### src/rtl/rle_engine_p_if.sv
// DPSRAM port-A bus used by rle_engine_p: the engine is the master, the memory the slave.
interface rle_engine_p_if #(
    parameter int ADDR_W = 16
);
    logic              port_A_clk;
    logic [31:0]       port_A_data_in;
    logic [31:0]       port_A_data_out;
    logic [ADDR_W-1:0] port_A_addr;
    logic              port_A_we;

    modport master (
        output port_A_clk,
        output port_A_data_in,
        output port_A_addr,
        output port_A_we,
        input  port_A_data_out
    );

    modport slave (
        input  port_A_clk,
        input  port_A_data_in,
        input  port_A_addr,
        input  port_A_we,
        output port_A_data_out
    );
endinterface

### src/rtl/rle_engine_p.sv
// Run-length encoder: reads a message over DPSRAM port A and writes packed {count, symbol} records.
// Optional cycle counter output is enabled by defining RLE_CYCLE_CNT_EN.
module rle_engine_p #(
    parameter int SYM_BYTES = 1,
    parameter int CNT_BYTES = 1,
    parameter int ADDR_W    = 16
) (
    input  logic        clk,
    input  logic        nreset,
    input  logic        start,
    input  logic [31:0] message_addr,
    input  logic [31:0] message_size,
    input  logic [31:0] rle_addr,
    output logic [31:0] rle_size,
    output logic        done,
`ifdef RLE_CYCLE_CNT_EN
    output logic [31:0] cycles,
`endif
    rle_engine_p_if.master port_a
);
    localparam int SW  = 8 * SYM_BYTES;
    localparam int CW  = 8 * CNT_BYTES;
    localparam int RB  = SYM_BYTES + CNT_BYTES;
    localparam int RW  = 8 * RB;
    localparam int SPW = 4 / SYM_BYTES;
    localparam logic [3:0] RB4      = 4'(RB);
    localparam logic [1:0] LAST_IDX = 2'(SPW - 1);

    typedef enum logic [2:0] {
        S_IDLE, S_RD_REQ, S_RD_WAIT, S_SCAN, S_WR, S_FLUSH, S_DONE
    } state_t;

    state_t            state_q, state_d;
    logic [ADDR_W-1:0] rd_addr_q, rd_addr_d;
    logic [ADDR_W-1:0] wr_addr_q, wr_addr_d;
    logic [31:0]       rem_q, rem_d;
    logic [1:0]        sym_idx_q, sym_idx_d;
    logic              first_q, first_d;
    logic [31:0]       word_q, word_d;
    logic [SW-1:0]     run_sym_q, run_sym_d;
    logic [CW-1:0]     run_cnt_q, run_cnt_d;
    logic              run_vld_q, run_vld_d;
    logic [63:0]       pk_q, pk_d;
    logic [2:0]        pk_cnt_q, pk_cnt_d;
    logic [31:0]       acc_q, acc_d;
    logic [31:0]       rle_size_q, rle_size_d;
    logic              done_q, done_d;
    logic              we_q, we_d;
    logic [ADDR_W-1:0] addr_q, addr_d;
    logic [31:0]       din_q, din_d;
`ifdef RLE_CYCLE_CNT_EN
    logic [31:0]       cyc_q, cyc_d;
`endif

    logic [31:0]   wd;
    logic [31:0]   sym_sh;
    logic [SW-1:0] cur_sym;
    logic [63:0]   rec_al;
    logic [3:0]    pk_sum;
    logic          append;
    logic          last_msg;
    logic          last_word;
    logic          unused_addr_bits;

    // The first SCAN cycle after a read takes the word straight off the memory bus.
    assign wd        = first_q ? port_a.port_A_data_out : word_q;
    assign sym_sh    = wd << (sym_idx_q * SW);
    assign cur_sym   = sym_sh[31 -: SW];
    assign rec_al    = {run_cnt_q, run_sym_q, {(64 - RW){1'b0}}} >> {pk_cnt_q, 3'b000};
    assign pk_sum    = {1'b0, pk_cnt_q} + RB4;
    assign last_msg  = (rem_q == 32'(SYM_BYTES));
    assign last_word = (sym_idx_q == LAST_IDX);
    assign unused_addr_bits = ^{message_addr[31:ADDR_W], rle_addr[31:ADDR_W]};

    always_comb begin
        state_d    = state_q;
        rd_addr_d  = rd_addr_q;
        wr_addr_d  = wr_addr_q;
        rem_d      = rem_q;
        sym_idx_d  = sym_idx_q;
        first_d    = first_q;
        word_d     = word_q;
        run_sym_d  = run_sym_q;
        run_cnt_d  = run_cnt_q;
        run_vld_d  = run_vld_q;
        pk_d       = pk_q;
        pk_cnt_d   = pk_cnt_q;
        acc_d      = acc_q;
        rle_size_d = rle_size_q;
        done_d     = done_q;
        we_d       = 1'b0;
        addr_d     = addr_q;
        din_d      = din_q;
        append     = 1'b0;
`ifdef RLE_CYCLE_CNT_EN
        cyc_d      = cyc_q;
`endif
        case (state_q)
            S_IDLE, S_DONE: begin
                if (start) begin
                    rd_addr_d  = message_addr[ADDR_W-1:0];
                    wr_addr_d  = rle_addr[ADDR_W-1:0];
                    rem_d      = message_size;
                    sym_idx_d  = 2'd0;
                    run_vld_d  = 1'b0;
                    pk_d       = 64'd0;
                    pk_cnt_d   = 3'd0;
                    acc_d      = 32'd0;
                    rle_size_d = 32'd0;
                    done_d     = (message_size == 32'd0);
                    state_d    = (message_size == 32'd0) ? S_DONE : S_RD_REQ;
`ifdef RLE_CYCLE_CNT_EN
                    cyc_d      = 32'd1;
`endif
                end
            end
            S_RD_REQ: begin
                addr_d    = rd_addr_q;
                rd_addr_d = rd_addr_q + ADDR_W'(4);
                state_d   = S_RD_WAIT;
            end
            S_RD_WAIT: begin
                first_d   = 1'b1;
                sym_idx_d = 2'd0;
                state_d   = S_SCAN;
            end
            S_SCAN: begin
                first_d = 1'b0;
                if (first_q) word_d = port_a.port_A_data_out;
                if (!run_vld_q) begin
                    run_sym_d = cur_sym;
                    run_cnt_d = CW'(1);
                    run_vld_d = 1'b1;
                end else if (cur_sym == run_sym_q && run_cnt_q != {CW{1'b1}}) begin
                    run_cnt_d = run_cnt_q + CW'(1);
                end else begin
                    append    = 1'b1;
                    run_sym_d = cur_sym;
                    run_cnt_d = CW'(1);
                end
                rem_d     = rem_q - 32'(SYM_BYTES);
                sym_idx_d = last_word ? 2'd0 : sym_idx_q + 2'd1;
                if (append && pk_sum >= 4'd4) state_d = S_WR;
                else if (last_msg)            state_d = S_FLUSH;
                else if (last_word)           state_d = S_RD_REQ;
                else                          state_d = S_SCAN;
            end
            S_WR: begin
                // Bytes beyond pk_cnt are always zero, so a partial word goes out already padded.
                we_d      = 1'b1;
                addr_d    = wr_addr_q;
                din_d     = pk_q[63:32];
                wr_addr_d = wr_addr_q + ADDR_W'(4);
                pk_d      = pk_q << 32;
                pk_cnt_d  = (pk_cnt_q >= 3'd4) ? pk_cnt_q - 3'd4 : 3'd0;
                if (rem_q == 32'd0)         state_d = S_FLUSH;
                else if (sym_idx_q == 2'd0) state_d = S_RD_REQ;
                else                        state_d = S_SCAN;
            end
            S_FLUSH: begin
                if (run_vld_q) begin
                    append    = 1'b1;
                    run_vld_d = 1'b0;
                    state_d   = (pk_sum >= 4'd4) ? S_WR : S_FLUSH;
                end else if (pk_cnt_q != 3'd0) begin
                    state_d = S_WR;
                end else begin
                    rle_size_d = acc_q;
                    done_d     = 1'b1;
                    state_d    = S_DONE;
                end
            end
            default: state_d = S_IDLE;
        endcase
        if (append) begin
            pk_d     = pk_q | rec_al;
            pk_cnt_d = pk_sum[2:0];
            acc_d    = acc_q + 32'(RB);
        end
`ifdef RLE_CYCLE_CNT_EN
        if (state_q != S_IDLE && state_q != S_DONE) cyc_d = cyc_q + 32'd1;
`endif
    end

    always_ff @(posedge clk or negedge nreset) begin
        if (!nreset) begin
            state_q    <= S_IDLE;
            rd_addr_q  <= '0;
            wr_addr_q  <= '0;
            rem_q      <= '0;
            sym_idx_q  <= '0;
            first_q    <= 1'b0;
            word_q     <= '0;
            run_sym_q  <= '0;
            run_cnt_q  <= '0;
            run_vld_q  <= 1'b0;
            pk_q       <= '0;
            pk_cnt_q   <= '0;
            acc_q      <= '0;
            rle_size_q <= '0;
            done_q     <= 1'b0;
            we_q       <= 1'b0;
            addr_q     <= '0;
            din_q      <= '0;
`ifdef RLE_CYCLE_CNT_EN
            cyc_q      <= '0;
`endif
        end else begin
            state_q    <= state_d;
            rd_addr_q  <= rd_addr_d;
            wr_addr_q  <= wr_addr_d;
            rem_q      <= rem_d;
            sym_idx_q  <= sym_idx_d;
            first_q    <= first_d;
            word_q     <= word_d;
            run_sym_q  <= run_sym_d;
            run_cnt_q  <= run_cnt_d;
            run_vld_q  <= run_vld_d;
            pk_q       <= pk_d;
            pk_cnt_q   <= pk_cnt_d;
            acc_q      <= acc_d;
            rle_size_q <= rle_size_d;
            done_q     <= done_d;
            we_q       <= we_d;
            addr_q     <= addr_d;
            din_q      <= din_d;
`ifdef RLE_CYCLE_CNT_EN
            cyc_q      <= cyc_d;
`endif
        end
    end

    assign rle_size              = rle_size_q;
    assign done                  = done_q;
    assign port_a.port_A_clk     = clk;
    assign port_a.port_A_we      = we_q;
    assign port_a.port_A_addr    = addr_q;
    assign port_a.port_A_data_in = din_q;
`ifdef RLE_CYCLE_CNT_EN
    assign cycles                = cyc_q;
`endif
endmodule

### src/flat_wrapper.sv
// flat-port wrapper written by rule: the top's interface ports become plain ports
module rle_engine_p_flat 
#(
    parameter int SYM_BYTES = 1,
    parameter int CNT_BYTES = 1,
    parameter int ADDR_W    = 16
)
  (clk, nreset, start, message_addr, message_size, rle_addr, rle_size, done, port_a_port_A_clk, port_a_port_A_data_in, port_a_port_A_addr, port_a_port_A_we, port_a_port_A_data_out);
  rle_engine_p_if #(.ADDR_W(ADDR_W)) port_a_i ();
  input  logic clk;
  input  logic nreset;
  input  logic start;
  input  logic [31:0] message_addr;
  input  logic [31:0] message_size;
  input  logic [31:0] rle_addr;
  output logic [31:0] rle_size;
  output logic done;
  output wire logic [$bits(port_a_i.port_A_clk)-1:0] port_a_port_A_clk;
  output wire logic [$bits(port_a_i.port_A_data_in)-1:0] port_a_port_A_data_in;
  output wire logic [$bits(port_a_i.port_A_addr)-1:0] port_a_port_A_addr;
  output wire logic [$bits(port_a_i.port_A_we)-1:0] port_a_port_A_we;
  input wire logic [$bits(port_a_i.port_A_data_out)-1:0] port_a_port_A_data_out;
  assign port_a_port_A_clk = port_a_i.port_A_clk;
  assign port_a_port_A_data_in = port_a_i.port_A_data_in;
  assign port_a_port_A_addr = port_a_i.port_A_addr;
  assign port_a_port_A_we = port_a_i.port_A_we;
  assign port_a_i.port_A_data_out = port_a_port_A_data_out;
  rle_engine_p #(.SYM_BYTES(SYM_BYTES), .CNT_BYTES(CNT_BYTES), .ADDR_W(ADDR_W)) u_core (.clk(clk), .nreset(nreset), .start(start), .message_addr(message_addr), .message_size(message_size), .rle_addr(rle_addr), .rle_size(rle_size), .done(done), .port_a(port_a_i));
endmodule
### config.mk
export PLATFORM = ihp-sg13g2
export DESIGN_NAME = rle_engine_p_flat
export DESIGN_NICKNAME = d
export VERILOG_FILES = /design/src/rtl/rle_engine_p_if.sv /design/src/rtl/rle_engine_p.sv /design/src/flat_wrapper.sv
export SDC_FILE = /design/constraint.sdc
export NUM_CORES = 1
export LEC_CHECK = 0
export ABC_AREA = 1
export BUFFER_PORTS_ARGS = -buffer_cell sg13g2_buf_1
export CORE_MARGIN = 20
export CORE_UTILIZATION = 40
export CTS_CLUSTER_DIAMETER = 80
export DETAILED_ROUTE_END_ITERATION = 12
export SYNTH_ARGS = -nofsm -noshare
export SYNTH_HDL_FRONTEND = slang
export SYNTH_SLANG_ARGS = --single-unit
### constraint.sdc
create_clock -name clk -period 2.2 [get_ports clk]
set_input_delay 0.11 -clock clk [delete_from_list [all_inputs] [get_ports clk]]
set_output_delay 0.11 -clock clk [all_outputs]
set_load 0.005 [all_outputs]
==> impl_metrics.json, run 1 <==
{
  "status": "finished clean",
  "clock-skew-final_ns": 0.00929,
  "clk_latency_ns": 0.31,
  "vdd_ir_drop_max_mv": 7.55,
  "synth_area_um2": 26500,
  "cts_buffer_depth": 3,
  "hold_viol": 0,
  "port-buffer-count": 180,
  "cts_htree_levels": 3,
  "grt_usage_pct": 8.15,
  "fill_cells": 3804,
  "grt_antenna_before_repair": 0,
  "grt_overflow_total": 0,
  "route.detailed.drc": 0,
  "cp-end-kind": "flip-flop",
  "cp.required_ns": 2.39,
  "initialDrtViolationCount": 754,
  "crit_path_start_kind": "flip-flop",
  "finalCritPeriodShare_pct": 96.6,
  "io_pins": 214,
  "dp_slack_ns": -0.0931,
  "vias_per_cell": 6.13,
  "cts_root_buffer": "buf_8",
  "nets": 2256,
  "die_h_um": 297,
  "synth_comb_area_leader": "simple AND/OR/NAND/NOR gates",
  "maxSlewViolCount": 0,
  "die_w_um": 297,
  "grt_pass1_wl_um": 87500,
  "cp.arrival_ns": 2.31,
  "synthSimpleGateAreaFrac_pct": 20.6,
  "drv_fanout": 0,
  "clk_pin_slew_ns": 0.03,
  "num_antenna_cells": 0,
  "synth-seq-cells": 297,
  "cts_tree": "built",
  "vias": 13100,
  "synth_seq_area_share_pct": 54.9,
  "wl_per_cell_um": 26.3,
  "first_pass_iters": 5,
  "grt_max_degree": 9,
  "fmax_ghz": 0.471,
  "ys_warn_count": 1,
  "slew_headroom_pct": 83.4,
  "core_area_um2": 65000,
  "yosysUniqueCellTypes": 30,
  "start_util_pct": 40.8,
  "syn-num-nets": 1840,
  "netlist_instances": 1709,
  "metal2_length_um": 29700,
  "synthXorXnorAreaFrac_pct": 0.876,
  "wirelength_um": 56000,
  "grt_pass1_vias": 13100,
  "post_synth.cell_area_avg_um2": 15.5,
  "rsz0062_at_grt": "yes",
  "tightest_slew_ns": 0.417,
  "wl_metal4_um": 1510,
  "place.gp.congestion": 0.538,
  "dp_hpwl_um": 43900,
  "critPathKind": "flip-flop to flip-flop",
  "tap_cells": 0,
  "powerDensity_nw_per_um2": 638,
  "antenna_left": 0,
  "synthToLayoutAreaGrowth_pct": 19.9,
  "setup_violations": 0,
  "synth_compound_area_share_pct": 14.1,
  "layout_setup_ws_ns": 0.0754,
  "hold_class": "input port to flip-flop",
  "fin_tns_setup_ns": 0,
  "wl_metal3_um": 24800,
  "layout_min_cycle_time_ns": 2.12,
  "row_count": 67,
  "die_area_um2": 88400,
  "drv_cap": 0,
  "numCtsBuffers": 48,
  "final_layout_size_suffix_gt1_share_pct": 5.87,
  "cp_max_fo": 8,
  "synthMuxAreaShare_pct": 1.78,
  "p_leak_nw": 2250
}
state kept, by name, summed over array words and instances (netlist names):
| name | count |
|---|---|
| u_core.state_q | 3 |
| u_core.acc_q | 31 |
| u_core.wr_addr_q | 16 |
| u_core.rle_size | 31 |
| u_core.run_cnt_q | 8 |
| u_core.run_sym_q | 8 |
| u_core.run_vld_q | 1 |
| u_core.port_a.port_A_we | 1 |
| u_core.sym_idx_q | 2 |
| u_core.pk_cnt_q | 2 |
| u_core.rem_q | 32 |
| u_core.word_q | 32 |
| u_core.first_q | 1 |
| u_core.rd_addr_q | 16 |
| u_core.port_a.port_A_data_in | 32 |
| u_core.done | 1 |
| u_core.pk_q | 64 |
| u_core.port_a.port_A_addr | 16 |
layer usage:
| layer | vias to the layer above | share of wire, % | global-route usage, % |
|---|---|---|---|
| Metal2 | 5976 | 53 | 20.4 |
| Metal5 | - | 0 | 0 |
| Metal3 | 295 | 44 | 12.9 |
| Metal4 | 0 | 2.7 | 0.0241 |
| Metal1 | 6792 | - | - |
cells in the mapped netlist (all sizes together):
cell	instances	area share, %
mux2	26	1.8
nand2	259	7.1
o21ai	201	6.9
tielo	1	0.027
nand4	41	1.7
xor2	2	0.11
a221oi	20	1.1
and4	1	0.055
nor3	105	3.8
xnor2	14	0.77
a22oi	48	2.0
a21oi	71	2.4
nand3	72	2.5
or2	1	0.034
nor4	15	0.62
nor2	126	3.5
nor2b	15	0.51
buf	100	2.9
dfrbpq	297	55
nand2b	15	0.51
nand3b	5	0.24
a21o	37	1.8
inv	233	4.8
and2	4	0.14
timing repair:
item / CTS / global route
hold buffers: 19 / 2
pin swaps: 4 / 18
hold endpoints to repair: 19 / 2
endpoints found under the setup margin: 8 / 84
setup buffers: 21 / 21
resized for setup: 5 / 40
path summary, 6_finish.rpt:
path,startpoint,endpoint,slack (ns),depth (start not counted)
max,u_core.first_q$_DFFE_PN0P_,u_core.run_sym_q[6]$_DFFE_PN0P_,0.08,25
min in group asynchronous,nreset,u_core.acc_q[2]$_DFFE_PN0P_,0.14,1
max reg2reg,u_core.first_q$_DFFE_PN0P_,u_core.run_sym_q[6]$_DFFE_PN0P_,0.08,25
min reg2reg,u_core.done$_DFFE_PN0P_,u_core.done$_DFFE_PN0P_,0.29,2
max in group asynchronous,nreset,u_core.port_a.port_A_addr[6]$_DFFE_PN0P_,1.33,4
min,message_size[1],u_core.rem_q[1]$_DFFE_PN0P_,0.03,3
layout by cell type (no fill, tap or decap), types with 48 or more instances in the layout:
cell,n
nand3_1,72
buf_1,405
a22oi_1,48
nor3_1,98
inv_1,231
o21ai_1,201
nor2_1,117
dfrbpq_1,294
a21oi_1,71
nand2_1,254
critical path, stage by stage, from the launching register on:
cell	delay (ns)
dfrbpq_2	0.22
buf_8	0.10
buf_8	0.08
nand2_1	0.03
o21ai_1	0.07
a22oi_1	0.11
nand3_1	0.16
buf_1	0.10
buf_1	0.07
buf_1	0.07
buf_1	0.07
buf_1	0.06
buf_1	0.06
buf_1	0.07
buf_2	0.07
buf_1	0.06
buf_1	0.06
buf_1	0.06
buf_1	0.06
buf_1	0.06
buf_1	0.06
buf_1	0.06
buf_1	0.06
buf_1	0.06
nand2_1	0.04
o21ai_1	0.04
power by group:
part / switching (mW) / internal, mW
clock: 1.63 / 3.01
sequential: 0.673 / 9.60
combinational: 3.23 / 2.13
cells by family (layout without fill, tap and decap cells):
family,Yosys count,in the layout
compound gates,377,377
xor+xnor,16,16
buf+inv,333,755
flops,297,297
mux,26,26
other cells,1,1
simple gates,659,659
layout make-up:
type | instances | area, um2 | area share, %
sequential | 297 | 14600 | 45.8
multi-input combinational | 1078 | 9980 | 31.4
timing repair buffer | 465 | 3850 | 12.1
clock buffer | 51 | 2080 | 6.54
inverter | 233 | 1280 | 4.02
clock inverter | 6 | 38.1 | 0.120
tie | 1 | 7.26 | 0.0228
stage by stage:
step	instance area [um2]	util [%]	instances	hold slack, ns	total power [mW]
3_5_place_dp	28800	44.3	2015	0.163	15.3
2_1_floorplan	26500	-	1709	0.163	13.3
6_report	31800	48.9	2131	0.0276	20.3
5_1_grt	31800	48.9	2131	0.00405	21.3
3_3_place_gp	28800	44.3	2014	0.163	15.1
4_1_cts	31400	48.3	2111	0.000657	20.1
(Power assumes the default switching activity.)
==> run 2: changes to the inputs <==
==> constraint.sdc (replaced) <==
create_clock -name clk -period 2.3 [get_ports clk]
set_input_delay 0.115 -clock clk [delete_from_list [all_inputs] [get_ports clk]]
set_output_delay 0.115 -clock clk [all_outputs]
set_load 0.005 [all_outputs]
==> impl_metrics.json, run 2 (synthesis results as in run 1) <==
{
  "p_clk_share_pct": 23.2,
  "die_area_um2": 88400,
  "nets": 2214,
  "synthToLayoutAreaGrowth_pct": 17.9,
  "largest_reg_flops": 64,
  "critPathBufInv": 7,
  "fmax_ghz": 0.477,
  "core_area_um2": 65000,
  "tightest_slew_ns": 0.437,
  "hold_viol": 0,
  "grt_antenna_before_repair": 0,
  "multi_input_area_um2": 9940,
  "io_pins": 214,
  "cts_tree": "built",
  "grt_usage_pct": 8.04,
  "slowest_delay_ns": 0.21,
  "wl_metal4_um": 998,
  "dp_hpwl_um": 43800,
  "cp-end-kind": "flip-flop",
  "grt_pass1_wl_um": 86100,
  "final_layout_size_suffix_gt1_share_pct": 4.83,
  "cp_max_fo": 8,
  "layout_setup_ws_ns": 0.202,
  "clk_pin_slew_ns": 0.03,
  "layout_min_cycle_time_ns": 2.10,
  "crit_path_frequent_cell": "buf_2",
  "die_w_um": 297,
  "tap_cells": 0,
  "highest_layer": "Metal4",
  "maxSlewViolCount": 0,
  "cp.arrival_ns": 2.28,
  "status": "finished clean",
  "slew_headroom_pct": 82.6,
  "drv_cap": 0,
  "route.detailed.drc": 0,
  "finalCritPeriodShare_pct": 91.2,
  "placed_area_um2": 28800,
  "cts_buffer_depth": 3,
  "vdd_ir_drop_max_mv": 10.8,
  "hold_class": "input port to flip-flop",
  "setup_violations": 0,
  "crit_family": "buffers and inverters",
  "initialDrtViolationCount": 673,
  "grt_overflow_total": 0,
  "antenna_left": 0,
  "post-route-util_pct": 48.0,
  "row_count": 67,
  "wl_per_cell_um": 26.3,
  "grt_max_degree": 9,
  "metal2_length_um": 29100,
  "first_pass_iters": 4,
  "instances_no_fill": 2089,
  "numCtsBuffers": 48,
  "grt_pass1_vias": 13100,
  "vias_per_cell": 6.08,
  "dp_slack_ns": 0.101,
  "cp.required_ns": 2.48,
  "die_h_um": 297,
  "port-buffer-count": 180,
  "ff_latch_area_um2": 14500,
  "num_antenna_cells": 0,
  "vias": 12700,
  "mostFrequentLayoutCells": "buf_1, dfrbpq_1, nand2_1",
  "layout_commonest_cell": "buf_1",
  "comb_power_share_pct": 25.3,
  "pwr-share-seq_pct": 51.5,
  "drv_fanout": 0,
  "clk_latency_ns": 0.31,
  "fin_area_um2": 31200,
  "place.gp.congestion": 0.537,
  "switching_power_mw": 5.17,
  "cpMaxStageDelayCell": "dfrbpq_1",
  "power_mw": 19.0,
  "regMostFlops": "u_core.pk_q",
  "internal_power_mw": 13.8,
  "dp.cells": 2013,
  "cts_root_buffer": "buf_8",
  "cts_htree_levels": 3,
  "clock-skew-final_ns": 0.0111,
  "critPathKind": "flip-flop to flip-flop",
  "powerDensity_nw_per_um2": 608,
  "p_leak_nw": 2270,
  "wirelength_um": 55000,
  "wl_metal3_um": 25000,
  "p_sw_share_pct": 27.2,
  "crit_path_start_kind": "flip-flop",
  "fill_cells": 3836,
  "crit_chain": "buf_8, buf_2, buf_1, nand2_1, o21ai_1, nand2_1, nand4_1, xnor2_1, nand3_1, nand2b_2, nand3_1, nand2_2, buf_2, buf_8, buf_2, buf_2, nand4_1, a21oi_1",
  "start_util_pct": 40.8
}
==> run 2: changes by cell type in the layout (fill, tap and decap cells not counted), moves of 3 or more <==
cell / delta
nand2_2: -3
nor2_2: -4
dfrbpq_1: +3
dfrbpq_2: -3
buf_1: -26
inv_2: -4
buf_4: -4
dlygate4sd3_1: -7
buf_8: -4
inv_1: +3
nor2_1: +4
nand2_1: +3
==> run 2: power groups by stage <==
stage          clock network (mW)  registers [mW]  logic, mW
2_1_floorplan             0.00817            9.65       3.08
3_3_place_gp              0.00817            9.83       4.62
3_5_place_dp              0.00817            9.85       4.74
4_1_cts                      4.45            9.80       4.77
5_1_grt                      4.66            9.92       5.45
6_report                     4.40            9.79       4.82
==> run 2: per-stage QoR <==
step	TNS (ns)	hold WS [ns]
after floorplan	0	0.168
after global placement	0	0.168
after detailed placement	0	0.168
after CTS	0	0.000368
after global routing	-0.00510	0.00728
final	0	0.0254
==> run 2: path summary, 6_finish.rpt <==
check,from,endpoint,slack [ns],cells past startpoint
setup / recovery,u_core.first_q$_DFFE_PN0P_,u_core.pk_q[7]$_DFFE_PN0P_,0.20,18
hold / removal,rle_addr[4],u_core.wr_addr_q[4]$_DFFE_PN0P_,0.03,3
setup reg to reg,u_core.first_q$_DFFE_PN0P_,u_core.pk_q[7]$_DFFE_PN0P_,0.20,18
hold reg to reg,u_core.pk_q[9]$_DFFE_PN0P_,u_core.pk_q[9]$_DFFE_PN0P_,0.29,2
max in group asynchronous,nreset,u_core.word_q[0]$_DFFE_PN0P_,1.36,4
min in group asynchronous,nreset,u_core.pk_q[56]$_DFFE_PN0P_,0.30,1
==> run 2: per-layer routing <==
layer / up-vias / track usage, %
Metal4: 0 / 0
Metal5: - / 0
Metal2: 5786 / 19.8
Metal3: 211 / 13.0
Metal1: 6710 / -
==> run 2: cell type report <==
type / count / area share (%)
Tie cell: 1 / 0.0232
Inverter: 233 / 4.07
Clock inverter: 6 / 0.134
Sequential cell: 297 / 46.6
Timing Repair Buffer: 423 / 10.8
Multi-Input combinational cell: 1078 / 31.8
Clock buffer: 51 / 6.59
==> run 2: repair_timing <==
item,4_1_cts,5_1_grt
gates resized for setup,0,14
hold endpoints to repair,14,0
endpoints found under the setup margin,0,81
hold buffers,14,0
setup buffers,0,6
==> run 2: worst register-to-register path: cells and delay by family, from the launching register on <==
kind	cells	stage delay (ns)
AO/OA/AOI/OAI	2	0.17
XOR/XNOR	1	0.14
flip-flops	1	0.21
buffers and inverters	7	0.76
AND/OR/NAND/NOR	8	0.70
